This run uses the ASAP7 PDK with modified .lib files. The gates' delay, capacitance and power values were changed, so the results differ from those of the original ASAP7. The other PDK files (.lef, .gds, wire RC) are unchanged.

### config.mk
export PLATFORM = asap7
export DESIGN_NAME = range_counter
export DESIGN_NICKNAME = d
export VERILOG_FILES = /design/src/rtl/range_counter_pkg.sv /design/src/rtl/edge_detect.sv /design/src/rtl/range_counter.sv
export SDC_FILE = /design/constraint.sdc
export NUM_CORES = 1
export LEC_CHECK = 0
export BC_NLDM_LIB_FILES = /design/modified/asap7sc7p5t_AO_RVT_FF_nldm_211120.lib /design/modified/asap7sc7p5t_INVBUF_RVT_FF_nldm_220122.lib /design/modified/asap7sc7p5t_OA_RVT_FF_nldm_211120.lib /design/modified/asap7sc7p5t_SIMPLE_RVT_FF_nldm_211120.lib /design/modified/asap7sc7p5t_SEQ_RVT_FF_nldm_220123.lib
export BUFFER_PORTS_ARGS = -buffer_cell BUFx2_ASAP7_75t_R
export CORE_AREA = 1 1 6.2 6.4
export CORNER = BC
export CTS_BUF_LIST = BUFx8_ASAP7_75t_R
export CTS_CLUSTER_DIAMETER = 15
export DETAILED_ROUTE_END_ITERATION = 6
export DIE_AREA = 0 0 7.2 7.4
export GPL_TIMING_DRIVEN = 0
export SLEW_MARGIN = 10
export SYNTH_ARGS = -nofsm -noshare
export SYNTH_HDL_FRONTEND = slang
export SYNTH_SLANG_ARGS = --single-unit
export TNS_END_PERCENT = 100
### constraint.sdc
# times in ps, capacitances in fF
create_clock -name clk -period 420 [get_ports clk]
set_input_delay 84 -clock clk [delete_from_list [all_inputs] [get_ports clk]]
set_output_delay 84 -clock clk [all_outputs]
set_load 0.5 [all_outputs]
### src/rtl/range_counter_pkg.sv
// Shared types and default parameters for the range_counter block.
package range_counter_pkg;

    typedef enum logic {
        CNT_WRAP = 1'b0,
        CNT_SAT  = 1'b1
    } cnt_mode_e;

    localparam int DEF_WIDTH   = 5;
    localparam int DEF_MIN_VAL = 1;
    localparam int DEF_MAX_VAL = 26;

endpackage

### src/rtl/edge_detect.sv
// Rising-edge detector for a level input. The previous sample resets high so an
// input already asserted when reset releases is not seen as an edge.
module edge_detect (
    input  logic clk,
    input  logic rst,
    input  logic d,
    output logic rise
);

    logic prev_q;

    always_ff @(posedge clk) begin
        if (!rst) begin
            prev_q <= 1'b1;
        end else begin
            prev_q <= d;
        end
    end

    assign rise = d & ~prev_q;

endmodule

### src/rtl/range_counter.sv
// Up/down counter confined to [MIN_VAL, MAX_VAL] with wrap or saturate at the
// boundaries, edge-triggered inc/dec, and a range-checked synchronous load.
module range_counter
    import range_counter_pkg::*;
#(
    parameter int        WIDTH   = DEF_WIDTH,
    parameter int        MIN_VAL = DEF_MIN_VAL,
    parameter int        MAX_VAL = DEF_MAX_VAL,
    parameter cnt_mode_e MODE    = CNT_WRAP
) (
    input  logic             clk,
    input  logic             rst,
    input  logic             enable,
    input  logic             inc,
    input  logic             dec,
    input  logic             load,
    input  logic [WIDTH-1:0] load_value,
    output logic [WIDTH-1:0] result,
    output logic             at_min,
    output logic             at_max,
    output logic             wrapped,
    output logic             load_err
);

    if (!(MIN_VAL >= 0 && MIN_VAL < MAX_VAL && MAX_VAL <= (1 << WIDTH) - 1)) begin : g_bad_range
        $error("range_counter: need 0 <= MIN_VAL < MAX_VAL <= 2**WIDTH-1");
    end

    // Boundaries carried one bit wider so MAX+1 and MIN-1 are representable.
    localparam logic [WIDTH:0] MIN_W = (WIDTH + 1)'(MIN_VAL);
    localparam logic [WIDTH:0] MAX_W = (WIDTH + 1)'(MAX_VAL);

    logic [WIDTH-1:0] result_q, result_d;
    logic             wrapped_q, wrapped_d;
    logic             load_err_q, load_err_d;
    logic             inc_rise, dec_rise;
    logic [WIDTH:0]   cur_w, up_w, dn_w, load_w;
    logic             load_ok;

    edge_detect u_inc_edge (
        .clk  (clk),
        .rst  (rst),
        .d    (inc),
        .rise (inc_rise)
    );

    edge_detect u_dec_edge (
        .clk  (clk),
        .rst  (rst),
        .d    (dec),
        .rise (dec_rise)
    );

    assign cur_w   = {1'b0, result_q};
    assign up_w    = cur_w + 1'b1;
    assign dn_w    = cur_w - 1'b1;
    assign load_w  = {1'b0, load_value};
    assign load_ok = (load_w >= MIN_W) && (load_w <= MAX_W);

    always_comb begin
        result_d   = result_q;
        wrapped_d  = 1'b0;
        load_err_d = 1'b0;
        if (load) begin
            if (load_ok) begin
                result_d = load_value;
            end else begin
                load_err_d = 1'b1;
            end
        end else if (enable && (inc_rise != dec_rise)) begin
            if (inc_rise) begin
                if (up_w > MAX_W) begin
                    if (MODE == CNT_WRAP) begin
                        result_d  = MIN_W[WIDTH-1:0];
                        wrapped_d = 1'b1;
                    end
                end else begin
                    result_d = up_w[WIDTH-1:0];
                end
            end else begin
                // Test the current value, not dn_w, so MIN_VAL = 0 cannot underflow.
                if (cur_w <= MIN_W) begin
                    if (MODE == CNT_WRAP) begin
                        result_d  = MAX_W[WIDTH-1:0];
                        wrapped_d = 1'b1;
                    end
                end else begin
                    result_d = dn_w[WIDTH-1:0];
                end
            end
        end
    end

    always_ff @(posedge clk) begin
        if (!rst) begin
            result_q   <= MIN_W[WIDTH-1:0];
            wrapped_q  <= 1'b0;
            load_err_q <= 1'b0;
        end else begin
            result_q   <= result_d;
            wrapped_q  <= wrapped_d;
            load_err_q <= load_err_d;
        end
    end

    assign result   = result_q;
    assign at_min   = (cur_w == MIN_W);
    assign at_max   = (cur_w == MAX_W);
    assign wrapped  = wrapped_q;
    assign load_err = load_err_q;

endmodule

### asap7_excerpts/config.mk
# Some lines of asap7/config.mk
# The design's config.mk overrides what is set with ?=.
export DONT_USE_CELLS          = *x1p*_ASAP7* *xp*_ASAP7*
export DONT_USE_CELLS          += SDF* ICG*
export MIN_ROUTING_LAYER       ?= M2
export MIN_CLK_ROUTING_LAYER   ?= M4
export MAX_ROUTING_LAYER       ?= M7
### asap7_excerpts/tech.lef
# Some lines of asap7/lef/asap7_tech_1x_201209.lef
LAYER M2
  TYPE ROUTING ;
  DIRECTION HORIZONTAL ;
  WIDTH 0.018 ;
  PITCH 0.045 0.036 ;
END M2
LAYER M3
  TYPE ROUTING ;
  DIRECTION VERTICAL ;
  PITCH 0.036 ;
  WIDTH 0.018 ;
END M3
LAYER M4
  TYPE ROUTING ;
  DIRECTION HORIZONTAL ;
  PITCH 0.048 ;
  WIDTH 0.024 ;
END M4
LAYER M5
  TYPE ROUTING ;
  DIRECTION VERTICAL ;
  PITCH 0.048 ;
  WIDTH 0.024 ;
END M5
LAYER M6
  TYPE ROUTING ;
  DIRECTION HORIZONTAL ;
  PITCH 0.064 ;
  WIDTH 0.032 ;
END M6
LAYER M7
  TYPE ROUTING ;
  DIRECTION VERTICAL ;
  PITCH 0.064 ;
  WIDTH 0.032 ;
  TYPE ROUTING ;
  DIRECTION VERTICAL ;
END M7
# Some lines of asap7/lef/asap7sc7p5t_28_R_1x_220121a.lef
SITE asap7sc7p5t
  CLASS CORE ;
  SIZE 0.054 BY 0.270 ;
END asap7sc7p5t
### asap7_excerpts/setRC.tcl
# Some lines of asap7/setRC.tcl
# kohm/um and fF/um, for estimates until the routed wires are extracted.
set_layer_rc -layer M2 -resistance 4.62311E-02 -capacitance 1.84542E-01
set_layer_rc -layer M3 -resistance 3.63251E-02 -capacitance 1.53955E-01
set_layer_rc -layer M4 -resistance 2.03083E-02 -capacitance 1.89434E-01
set_layer_rc -layer M5 -resistance 1.93005E-02 -capacitance 1.71593E-01
set_layer_rc -layer M6 -resistance 1.18619E-02 -capacitance 1.76146E-01
set_layer_rc -layer M7 -resistance 1.25311E-02 -capacitance 1.47030E-01
set_wire_rc -signal -resistance 3.23151E-02 -capacitance 1.73323E-01
set_wire_rc -clock -resistance 5.13971E-02 -capacitance 1.44549E-01
### asap7_excerpts/modified/cells.lib
/* Modified .lib (not the original ASAP7 values) */
/* Excerpt of the modified library that the flow read. Cells: for some kinds of gate, the type with
   the most total area after synthesis. It also covers part of the worst setup path after synthesis.
   Some of that path's arcs have their delay table, with only the index points near the path's slews
   and loads. Where several tables fit an arc's edges, the slowest sets its delay; tables that set
   no delay on this path are left out. Further tables are examples, with their first few index
   points only. Units and nominal conditions, the same in each file, are given once. Other cells,
   attributes and tables are omitted. */
/* /design/modified/asap7sc7p5t_AO_RVT_FF_nldm_211120.lib (modified) */
library (asap7sc7p5t_AO_RVT_FF_nldm_211120) {
  delay_model : table_lookup;
  capacitive_load_unit (1,ff);
  leakage_power_unit : "1pW";
  time_unit : "1ps";
  voltage_unit : "1V";
  input_threshold_pct_fall : 50;
  input_threshold_pct_rise : 50;
  nom_voltage : 0.77;
  output_threshold_pct_fall : 50;
  output_threshold_pct_rise : 50;
  slew_lower_threshold_pct_fall : 10;
  slew_lower_threshold_pct_rise : 10;
  slew_upper_threshold_pct_fall : 90;
  slew_upper_threshold_pct_rise : 90;
  lu_table_template (delay_template_7x7_x1) {
    variable_1 : input_net_transition;
    variable_2 : total_output_net_capacitance;
  }
  cell (AO21x1_ASAP7_75t_R) {
    area : 0.08748;
    leakage_power () {
      value : 69.7128;
    }
    pin (Y) {
      direction : output;
      function : "(A1 * A2) + (B)";
      max_capacitance : 46.08;
    }
    pin (A1) {
      direction : input;
      capacitance : 0.824611;
    }
    pin (A2) {
      direction : input;
      capacitance : 0.84345;
    }
    pin (B) {
      direction : input;
      capacitance : 0.843836;
    }
  }
  cell (AO32x1_ASAP7_75t_R) {
    area : 0.11664;
    pin (Y) {
      direction : output;
      function : "(A1 * A2 * A3) + (B1 * B2)";
      max_capacitance : 46.08;
      timing () {
        related_pin : "B2";
        timing_sense : positive_unate;
        timing_type : combinational;
        when : "(A1 * A2 * !A3 * B1)";
        cell_fall (delay_template_7x7_x1) {
          index_1 ("5, 10");
          index_2 ("0.72, 1.44, 2.88");
          values ( \
            "20.1111, 22.4892, 26.4441", \
            "21.4698, 23.8572, 27.8024" \
          );
        }
      }
    }
    pin (A1) {
      direction : input;
      capacitance : 0.739391;
    }
    pin (A2) {
      direction : input;
      capacitance : 0.62475;
    }
    pin (A3) {
      direction : input;
      capacitance : 0.688206;
    }
    pin (B1) {
      direction : input;
      capacitance : 0.646259;
    }
    pin (B2) {
      direction : input;
      capacitance : 0.589308;
    }
  }
}
/* /design/modified/asap7sc7p5t_INVBUF_RVT_FF_nldm_220122.lib (modified) */
library (asap7sc7p5t_INVBUF_RVT_FF_nldm_211120) {
  lu_table_template (delay_template_7x7_x1) {
    variable_1 : input_net_transition;
    variable_2 : total_output_net_capacitance;
  }
  cell (BUFx2_ASAP7_75t_R) {
    area : 0.0729;
    leakage_power () {
      value : 72.1922;
    }
    pin (Y) {
      direction : output;
      function : "A";
      max_capacitance : 92.16;
      timing () {
        related_pin : "A";
        timing_sense : positive_unate;
        timing_type : combinational;
        cell_rise (delay_template_7x7_x1) {
          index_1 ("5, 10");
          index_2 ("1.44, 2.88, 5.76");
          values ( \
            "9.88141, 11.6623, 14.8201", \
            "11.0687, 12.8451, 16.0048" \
          );
        }
      }
    }
    pin (A) {
      direction : input;
      capacitance : 0.796318;
    }
  }
  cell (INVx1_ASAP7_75t_R) {
    area : 0.04374;
    leakage_power () {
      value : 30.3331;
    }
    pin (Y) {
      direction : output;
      function : "!A";
      max_capacitance : 46.08;
      timing () {
        related_pin : "A";
        timing_sense : negative_unate;
        timing_type : combinational;
        cell_rise (delay_template_7x7_x1) {
          index_1 ("5, 10, 20");
          index_2 ("0.72, 1.44, 2.88");
          values ( \
            "4.53029, 6.25288, 9.62597", \
            "5.8195, 7.71972, 11.0776", \
            "7.64398, 10.168, 14.1454" \
          );
        }
      }
    }
    pin (A) {
      direction : input;
      capacitance : 0.758925;
    }
  }
}
/* /design/modified/asap7sc7p5t_OA_RVT_FF_nldm_211120.lib (modified) */
library (asap7sc7p5t_OA_RVT_FF_nldm_211120) {
  lu_table_template (delay_template_7x7_x1) {
    variable_1 : input_net_transition;
    variable_2 : total_output_net_capacitance;
  }
  power_lut_template (power_template_7x7_x1) {
    variable_1 : input_transition_time;
    variable_2 : total_output_net_capacitance;
  }
  cell (OA211x2_ASAP7_75t_R) {
    area : 0.11664;
    pin (Y) {
      direction : output;
      function : "(A1 * B * C) + (A2 * B * C)";
      max_capacitance : 92.16;
      timing () {
        related_pin : "B";
        timing_sense : positive_unate;
        timing_type : combinational;
        when : "(A1 * A2 * C)";
        cell_fall (delay_template_7x7_x1) {
          index_1 ("10, 20");
          index_2 ("1.44, 2.88");
          values ( \
            "24.7106, 27.3274", \
            "27.5568, 30.1773" \
          );
        }
      }
      timing () {
        related_pin : "C";
        timing_sense : positive_unate;
        timing_type : combinational;
        when : "(A1 * A2 * B)";
        cell_fall (delay_template_7x7_x1) {
          index_1 ("10, 20, 40");
          index_2 ("1.44, 2.88");
          values ( \
            "26.0902, 28.7454", \
            "29.0757, 31.7352", \
            "35.5319, 38.1932" \
          );
        }
      }
    }
    pin (A1) {
      direction : input;
      capacitance : 0.589871;
    }
    pin (A2) {
      direction : input;
      capacitance : 0.621757;
    }
    pin (B) {
      direction : input;
      capacitance : 0.476349;
    }
    pin (C) {
      direction : input;
      capacitance : 0.487514;
    }
  }
  cell (OA21x2_ASAP7_75t_R) {
    area : 0.10206;
    leakage_power () {
      value : 103.002;
    }
    pin (Y) {
      direction : output;
      function : "(A1 * B) + (A2 * B)";
      max_capacitance : 92.16;
      internal_power () {
        related_pin : "B";
        when : "(!A1 * A2)";
        rise_power (power_template_7x7_x1) {
          index_1 ("5, 10, 20");
          index_2 ("1.44, 2.88, 5.76");
          values ( \
            "0.207834, 0.217452, 0.22817", \
            "0.202186, 0.211166, 0.222454", \
            "0.197634, 0.20406, 0.208018" \
          );
        }
      }
    }
    pin (A1) {
      direction : input;
      capacitance : 0.674009;
    }
    pin (A2) {
      direction : input;
      capacitance : 0.706854;
    }
    pin (B) {
      direction : input;
      capacitance : 0.69359;
    }
  }
}
/* /design/modified/asap7sc7p5t_SIMPLE_RVT_FF_nldm_211120.lib (modified) */
library (asap7sc7p5t_SIMPLE_RVT_FF_nldm_250407) {
  lu_table_template (delay_template_7x7) {
    variable_1 : input_net_transition;
    variable_2 : total_output_net_capacitance;
  }
  power_lut_template (power_template_7x7) {
    variable_1 : input_transition_time;
    variable_2 : total_output_net_capacitance;
  }
  cell (AND4x1_ASAP7_75t_R) {
    area : 0.10206;
    cell_leakage_power : 63.8914;
    leakage_power () {
      value : 63.8914;
    }
    pin (Y) {
      direction : output;
      function : "(A * B * C * D)";
      max_capacitance : 46.08;
      timing () {
        related_pin : "A";
        timing_sense : positive_unate;
        timing_type : combinational;
        cell_rise (delay_template_7x7) {
          index_1 ("5, 10");
          index_2 ("0.72, 1.44");
          values ( \
            "14.2757, 16.4397", \
            "15.1439, 17.3069" \
          );
        }
      }
    }
    pin (A) {
      direction : input;
      capacitance : 0.775956;
    }
    pin (B) {
      direction : input;
      capacitance : 0.724354;
    }
    pin (C) {
      direction : input;
      capacitance : 0.722291;
    }
    pin (D) {
      direction : input;
      capacitance : 0.743466;
    }
  }
  cell (NAND2x1_ASAP7_75t_R) {
    area : 0.08748;
    cell_leakage_power : 46.7346;
    leakage_power () {
      value : 46.7346;
    }
    pin (Y) {
      direction : output;
      function : "(!A) + (!B)";
      max_capacitance : 46.08;
      timing () {
        related_pin : "A";
        timing_sense : negative_unate;
        timing_type : combinational;
        cell_rise (delay_template_7x7) {
          index_1 ("5, 10, 20");
          index_2 ("0.72, 1.44");
          values ( \
            "6.51415, 8.19605", \
            "7.89094, 9.58289", \
            "10.3272, 12.3404" \
          );
        }
      }
    }
    pin (A) {
      direction : input;
      capacitance : 1.17609;
    }
    pin (B) {
      direction : input;
      capacitance : 1.1778;
    }
  }
  cell (NOR2x1_ASAP7_75t_R) {
    area : 0.08748;
    cell_leakage_power : 31.1936;
    leakage_power () {
      value : 31.1936;
    }
    pin (Y) {
      direction : output;
      function : "(!A * !B)";
      max_capacitance : 46.08;
      timing () {
        related_pin : "A";
        timing_sense : negative_unate;
        timing_type : combinational;
        cell_rise (delay_template_7x7) {
          index_1 ("5, 10");
          index_2 ("0.72, 1.44, 2.88");
          values ( \
            "7.07036, 9.03887, 12.889", \
            "8.34035, 10.3717, 14.2411" \
          );
        }
      }
    }
    pin (A) {
      direction : input;
      capacitance : 1.26375;
    }
    pin (B) {
      direction : input;
      capacitance : 1.28086;
    }
  }
  cell (OR2x2_ASAP7_75t_R) {
    area : 0.08748;
    cell_leakage_power : 80.0993;
    leakage_power () {
      value : 80.0993;
    }
    pin (Y) {
      direction : output;
      function : "(A) + (B)";
      max_capacitance : 92.16;
    }
    pin (A) {
      direction : input;
      capacitance : 0.597084;
    }
    pin (B) {
      direction : input;
      capacitance : 0.594924;
    }
  }
  cell (OR5x1_ASAP7_75t_R) {
    area : 0.11664;
    pin (Y) {
      direction : output;
      function : "(A) + (B) + (C) + (D) + (E)";
      max_capacitance : 46.08;
      timing () {
        related_pin : "E";
        timing_sense : positive_unate;
        timing_type : combinational;
        cell_fall (delay_template_7x7) {
          index_1 ("5, 10, 20");
          index_2 ("1.44, 2.88");
          values ( \
            "21.8505, 25.0961", \
            "22.372, 25.6244", \
            "23.2898, 26.5377" \
          );
        }
      }
    }
    pin (A) {
      direction : input;
      capacitance : 0.590034;
    }
    pin (B) {
      direction : input;
      capacitance : 0.543377;
    }
    pin (C) {
      direction : input;
      capacitance : 0.541293;
    }
    pin (D) {
      direction : input;
      capacitance : 0.541715;
    }
    pin (E) {
      direction : input;
      capacitance : 0.584115;
    }
  }
  cell (XNOR2x2_ASAP7_75t_R) {
    area : 0.16038;
    cell_leakage_power : 192.956;
    leakage_power () {
      value : 192.956;
    }
    pin (Y) {
      direction : output;
      function : "(A * B) + (!A * !B)";
      max_capacitance : 92.16;
      timing () {
        related_pin : "A";
        timing_sense : non_unate;
        timing_type : combinational;
        cell_rise (delay_template_7x7) {
          index_1 ("5, 10");
          index_2 ("1.44, 2.88");
          values ( \
            "15.5515, 17.252", \
            "16.418, 18.1226" \
          );
        }
      }
      internal_power () {
        related_pin : "B";
        rise_power (power_template_7x7) {
          index_1 ("5, 10");
          index_2 ("1.44, 2.88");
          values ( \
            "1.25563, 1.27545", \
            "1.24364, 1.26227" \
          );
        }
      }
    }
    pin (A) {
      direction : input;
      capacitance : 1.49349;
    }
    pin (B) {
      direction : input;
      capacitance : 1.39979;
    }
  }
}
/* /design/modified/asap7sc7p5t_SEQ_RVT_FF_nldm_220123.lib (modified) */
library (asap7sc7p5t_SEQ_RVT_FF_nldm_220123) {
  lu_table_template (delay_template_7x7) {
    variable_1 : input_net_transition;
    variable_2 : total_output_net_capacitance;
  }
  power_lut_template (passive_power_template_7x1) {
    variable_1 : input_transition_time;
  }
  cell (DFFHQNx1_ASAP7_75t_R) {
    area : 0.2916;
    leakage_power () {
      value : 161.247;
    }
    pin (QN) {
      direction : output;
      function : "IQN";
      max_capacitance : 46.08;
      timing () {
        related_pin : "CLK";
        timing_sense : non_unate;
        timing_type : rising_edge;
        cell_rise (delay_template_7x7) {
          index_1 ("5, 10, 20");
          index_2 ("0.72, 1.44, 2.88");
          values ( \
            "35.7802, 39.3114, 45.0849", \
            "37.4475, 40.9365, 46.7165", \
            "40.1652, 43.6985, 49.4709" \
          );
        }
      }
    }
    pin (CLK) {
      direction : input;
      capacitance : 0.53767;
      internal_power () {
        when : "(!D * !QN)";
        fall_power (passive_power_template_7x1) {
          index_1 ("5, 10, 20");
          values ( \
            "0.489058, 0.485111, 0.481597" \
          );
        }
      }
    }
    pin (D) {
      direction : input;
      capacitance : 0.639991;
    }
    ff (IQN,IQNN) {
      clocked_on : "CLK";
      next_state : "!D";
    }
  }
}
The following results are with the modified .lib, not the original.
# Word-level counts from Yosys, hierarchy flattened

Index checks and enable logic that the tools add are counted.
Widths: inputs -> output; s select.

Output and inout port bits: 9
Register bits after elaboration: 9
Input port bits: 11
Logic and storage cells: 37

Mux-type cells: 10
Eq/ne operators: 4
$add $sub $neg: 2
Reductions and logical operators: 6
Magnitude comparators: 4
Bitwise logic cells: 6

Operators with widths:

| operator            | number |
|---|---|
| $mux 5              | 6 |
| $add 5x1->6 const B | 1 |
| $gt 6x5->1 const B  | 1 |
| $eq 5x1->1 const B  | 1 |
| $eq 5x5->1 const B  | 1 |
| $ge 5x1->1 const B  | 1 |
| $le 5x1->1 const B  | 1 |
| $le 5x5->1 const B  | 1 |
| $sub 5x1->5 const B | 1 |
| $mux 1              | 4 |
| $not 1->1           | 4 |
| $reduce_and 2->1    | 2 |
| $reduce_or 3->1     | 1 |
| $and 1x1->1         | 2 |
| $logic_and 1x1->1   | 2 |
| $ne 2x1->1 const B  | 1 |
| $reduce_bool 2->1   | 1 |
| $ne 1x1->1          | 1 |

# Logic depth before layout (Yosys ltp)

Word-level depth: 6
Depth in mapped cells: 6
Gate-level depth less buffers: 5

# By module

Synthesis repeated with hierarchy kept, for this count alone.

Cells, all modules: 94
Area, all modules: 11.197 um^2

Modules (own cells, without submodules):

| module        | area an instance (um^2) | instances | sequential area each (um^2) | cells each |
|---|---|---|---|---|
| range_counter | 10.031                  | 1         | 2.041                       | 86 |
| edge_detect   | 0.583                   | 2         | 0.292                       | 4 |

# Worst setup path after synthesis

Ideal clock, no wire load.

Path kind: in2reg
Start point: input port load_value[4]
End point: register result_q[2] (netlist: result[2])
Required time: 410.5 ps
Path buffers: 0
Arrival: 201.6 ps
Setup slack: 208.9 ps
Setup time: 9.5 ps
Stages on the path: 5
Path through: OR5x1 -> OA211x2 -> AO31x2 -> OA211x2 -> AO32x1

Word-level cells in the longest chain between the ends: 4
Elaborated cells between the ends (all ways): 5
Those cells by class: order compare: 2; eq/ne: 1; reduce/logical: 2

Ends and longest elaborated chain:

| element                                         | RTL line             | text |
|---|---|---|
| start: declaration                              | range_counter.sv:17  | `input logic [WIDTH-1:0] load_value,` |
| $ge 5x1->1 / $le 5x5->1 (equally long branches) | range_counter.sv:58  | `assign load_ok = (load_w >= MIN_W) && (load_w <= MAX_W);` |
| $logic_and 1x1->1 (*)                           | range_counter.sv:58  |  |
| $ne 2x1->1 (no line) (*)                        | -                    |  |
| $reduce_and 2->1 (no line) (*)                  | -                    |  |
| end signal: assignment                          | range_counter.sv:96  | `result_q <= MIN_W[WIDTH-1:0];` |
| end signal: assignment                          | range_counter.sv:100 | `result_q <= result_d;` |
| end: declaration                                | range_counter.sv:33  | `logic [WIDTH-1:0] result_q, result_d;` |

Mark *: on every way between the ends. The rest lies on a longest branch, timed or not.
A chain may end at the register's enable or synchronous reset.

# Worst setup path after layout

Start point: register result_q[3] (netlist: result[3])
End point: output port at_max

Word-level cells in the longest chain between the ends: 1

Ends and longest elaborated chain:

| element          | RTL line             | text |
|---|---|---|
| $eq 5x5->1       | range_counter.sv:108 | `assign at_max = (cur_w == MAX_W);` |
| end: declaration | range_counter.sv:20  | `output logic at_max,` |

No other way between the ends.

# Use of the excerpt's cells after synthesis

Instances and area:

| library cell     | number | total area (um^2) |
|---|---|---|
| DFFHQNx1         | 9      | 2.624 |
| OA21x2           | 7      | 0.714 |
| XNOR2x2          | 3      | 0.481 |
| OA211x2          | 4      | 0.467 |
| OR2x2            | 5      | 0.437 |
| AND4x1           | 4      | 0.408 |
| INVx1            | 9      | 0.394 |
| NAND2x1          | 4      | 0.350 |
| NOR2x1           | 4      | 0.350 |
| AO21x1           | 3      | 0.262 |
| AO32x1           | 2      | 0.233 |
| OR5x1            | 2      | 0.233 |
| BUFx2            | 3      | 0.219 |
| other types (14) | 25     | 2.916 |
| all cells        | 84     | 10.089 |

# Cell delays on the worst setup path before layout

Ideal clock, no wire load.

Path kind: in2reg
Input arrival: 84.0 ps

Arc by arc:

| library cell | arc   | edges      | slew at the input (ps) | load capacitance (fF) | arc delay (ps) |
|---|---|---|---|---|---|
| OR5x1        | E->Y  | fall->fall | 0.0                    | 1.97                  | 22.5 |
| OA211x2      | B->Y  | fall->fall | 11.4                   | 1.32                  | 24.9 |
| AO31x2       | B->Y  | fall->fall | 10.0                   | 6.73                  | 22.4 |
| OA211x2      | C->Y  | fall->fall | 18.7                   | 0.58                  | 27.1 |
| AO32x1       | B2->Y | fall->fall | 8.3                    | 0.64                  | 20.7 |

Arrival: 201.6 ps
Required time: 410.5 ps
Setup slack: 208.9 ps

The following results are with the modified .lib, not the original.
==> impl_results.md <==
* Status: complete, no violations
* Cts bufs inserted at 3
* Worst-path cell chain: NOR2x1 -> AND4x1 -> BUFx2
* Critical path class: flip-flop to output pin
* Row Count at 19
* VDD IR-drop max at 0.00334 V
* Critical Path End Type: output pin
* DRC viols at 0
* Hold/Removal Path Class: primary input to flip-flop
* Reg2reg setup slack at 242 ps
* Core Region at 26.3 sq um
* Period utilisation layout at 53.9%
* Critical path launch point type: flip-flop
* Global-route wire length before repair at 360 um
* Ys flop type: DFFHQNx1
* Worst Path Arrival at 142 ps
* Reg2reg end: result[2]
* Clock-pin slew on the worst setup and hold paths at 6 ps
* Area of the multi-input gates at 6.79 sq um
* Yosys cell types at 27
* CTS sink cnt at 9
* Post_cts resized at 0
* CP peak stage delay at 59 ps
* Hold Startpoint: dec
* Fin worst setup slack at 194 ps
* Final ANT Viol Nets at 0
* Clk Latency, worst-skew pair at 25 ps
* FF-to-FF path depth at 5
* Mapped Avg Cell Area at 0.120 sq um
* Max-slew violations at 0
* Area growth syn-to-layout at 30.4%
* Largest net degree at the start of global routing at 11
* Fraction of registers with async set/reset at 0%
* Via density per instance at 6.30
* Routability congestion estimate from global placement at 0.481
* Worst-Margin Slew at 56.3 ps
* Util after Layout at 50.0%
* Syn_nets at 95
* Hold Path Stages at 2
* Maxcap violations at 0
* Worst-path maximum fanout at 7
* Leak Pwr at 6.96 nW
* PortBufs at 19
* CTS tree: built
* Total wire length at 215 um
* Commonest non-fill, non-tap cell in the layout: BUFx2
* Fill cells at 149
* Worst Hold Path EP: u_dec_edge.prev_q
* DRT iter0 DRCs at 38
* Final hold vios at 0
* N_diodes at 0
* Final setup fails at 0
* Synth Instances at 84
* Sequential area share after synthesis at 26.0%
* CTS Root Cell: BUFx8
* Fin crit period at 226 ps
* Most frequent cells in the layout: BUFx2 (22), INVx1 (10), DFFHQNx1 (9), OA21x2 (7)
* Setup Skew at 0.492 ps
* PwrDens at 8780 nW/um^2
* DIE WIDTH at 7.20 um
* Worst slew margin at 82.4%
* Clock buffer depth at 2
* CTS hold repair buffers at 0
* GR Overflow Total at 0
* Ys Warns at 1
* Worst flop-to-flop path startpoint: u_inc_edge.prev_q
* DP HPWL at 166 um
* F_max at 4420 MHz
* Placed Area at 12.6 sq um
* Seq. cell area at 2.62 sq um
* Total track usage at 5.31%
* Vias in the first global route at 882
* Flops & latches, synth at 9
* Nets at 119
* Setup TNS Final at 0 ps
* Die H at 7.40 um
* DR pass1 iterations at 2
* Starting Density at 38.3%
* Drt wl/cell at 1.48 um
* Share of cells above drive strength 1 at 46.7%
* Post-CTS setup buffers at 0
* Place WS at 188 ps
* Mapped cell area at 10.1 sq um
* Required @ worst endpoint at 336 ps
* Unrepaired setup endpoints after global routing: false
* Die area at 53.3 sq um
* Design area at 13.2 sq um
* Ports at 20
* Slowest library cell on the worst path: DFFHQNx1
* Total number of vias at 914
* Number of H-tree levels at 1
## synthesized netlist by cell type (all sizes together) (2+ instances only)
cell type | n | share of area [%]
DFFHQN | 9 | 26
OA211 | 4 | 4.6
AO32 | 2 | 2.3
AND2 | 3 | 2.6
BUF | 3 | 2.2
NAND2 | 4 | 3.5
OA21 | 7 | 7.1
AO21 | 3 | 2.6
OR5 | 2 | 2.3
INV | 10 | 4.5
AND3 | 4 | 3.5
OR3 | 5 | 4.3
AND4 | 4 | 4.0
OR2 | 5 | 4.3
AOI21 | 2 | 2.3
OAI21 | 2 | 2.3
NOR2 | 4 | 3.5
XNOR2 | 3 | 4.8
## how the worst max path moves through the flow
stage                end  slack (ps)     startpoint  cells past startpoint
3_5_place_dp   result[2]         188            inc                      6
5_1_grt           at_max         189      result[3]                      3
3_3_place_gp   result[2]         187            inc                      6
2_1_floorplan  result[2]         209  load_value[4]                      5
4_1_cts           at_max         194      result[3]                      3
6_report          at_max         194      result[3]                      3
## flip-flops by register name, indices dropped and copies added (netlist names)
register / count
load_err: 1
result: 5
u_dec_edge.prev_q: 1
u_inc_edge.prev_q: 1
wrapped: 1
## final cells by class
cell class              instances  share of cell area (%)
inverters                      10                    3.44
plain buffers                   3                    1.66
repair buffers                 19                    10.5
multi-input cells              62                    51.7
well taps                      38                    8.43
clock inverters                 1                   0.333
clock buffers                   3                    3.99
flip-flops and latches          9                    20.0
## cells by family after synthesis
logic type / count (synthesis) / share of synthesized area, %
AO/OA/AOI/OAI: 26 / 32.4
XOR/XNOR: 3 / 4.77
buffers and inverters: 13 / 6.65
flip-flops: 9 / 26.0
AND/OR/NAND/NOR: 33 / 30.2
## layer usage
layer	up-vias	track usage, %	wire length, um
M1	355	-	-
M2	490	10.7	78
M3	55	10.8	104
M4	14	2.23	18
M5	0	2.35	13
M6	0	0	0
M7	-	0	0
## critical path, delay by kind of cell, from the launching register on
kind          cells  cell delay [ps]
flops             1               59
simple gates      2               47
buf+inv           1               10
## report_power, final
group / internal (mW) / switching [mW] / leakage [nW] / total, mW
combinational: 0.0179 / 0.0217 / 5.08 / 0.0395
clock: 0.0350 / 0.0145 / 0.394 / 0.0495
sequential: 0.0239 / 0.00243 / 1.49 / 0.0263
total: 0.0768 / 0.0386 / 6.96 / 0.115
## through the flow
step           hold slack (ps)  std cells  total power [mW]
6_report                  66.7        145             0.115
5_1_grt                   66.3        145             0.119
4_1_cts                   66.6        145             0.116
3_5_place_dp              67.0        141            0.0660
3_3_place_gp              66.7        141            0.0659
2_1_floorplan             64.3         84            0.0560
No activity file was read; power rests on OpenSTA's default activity.
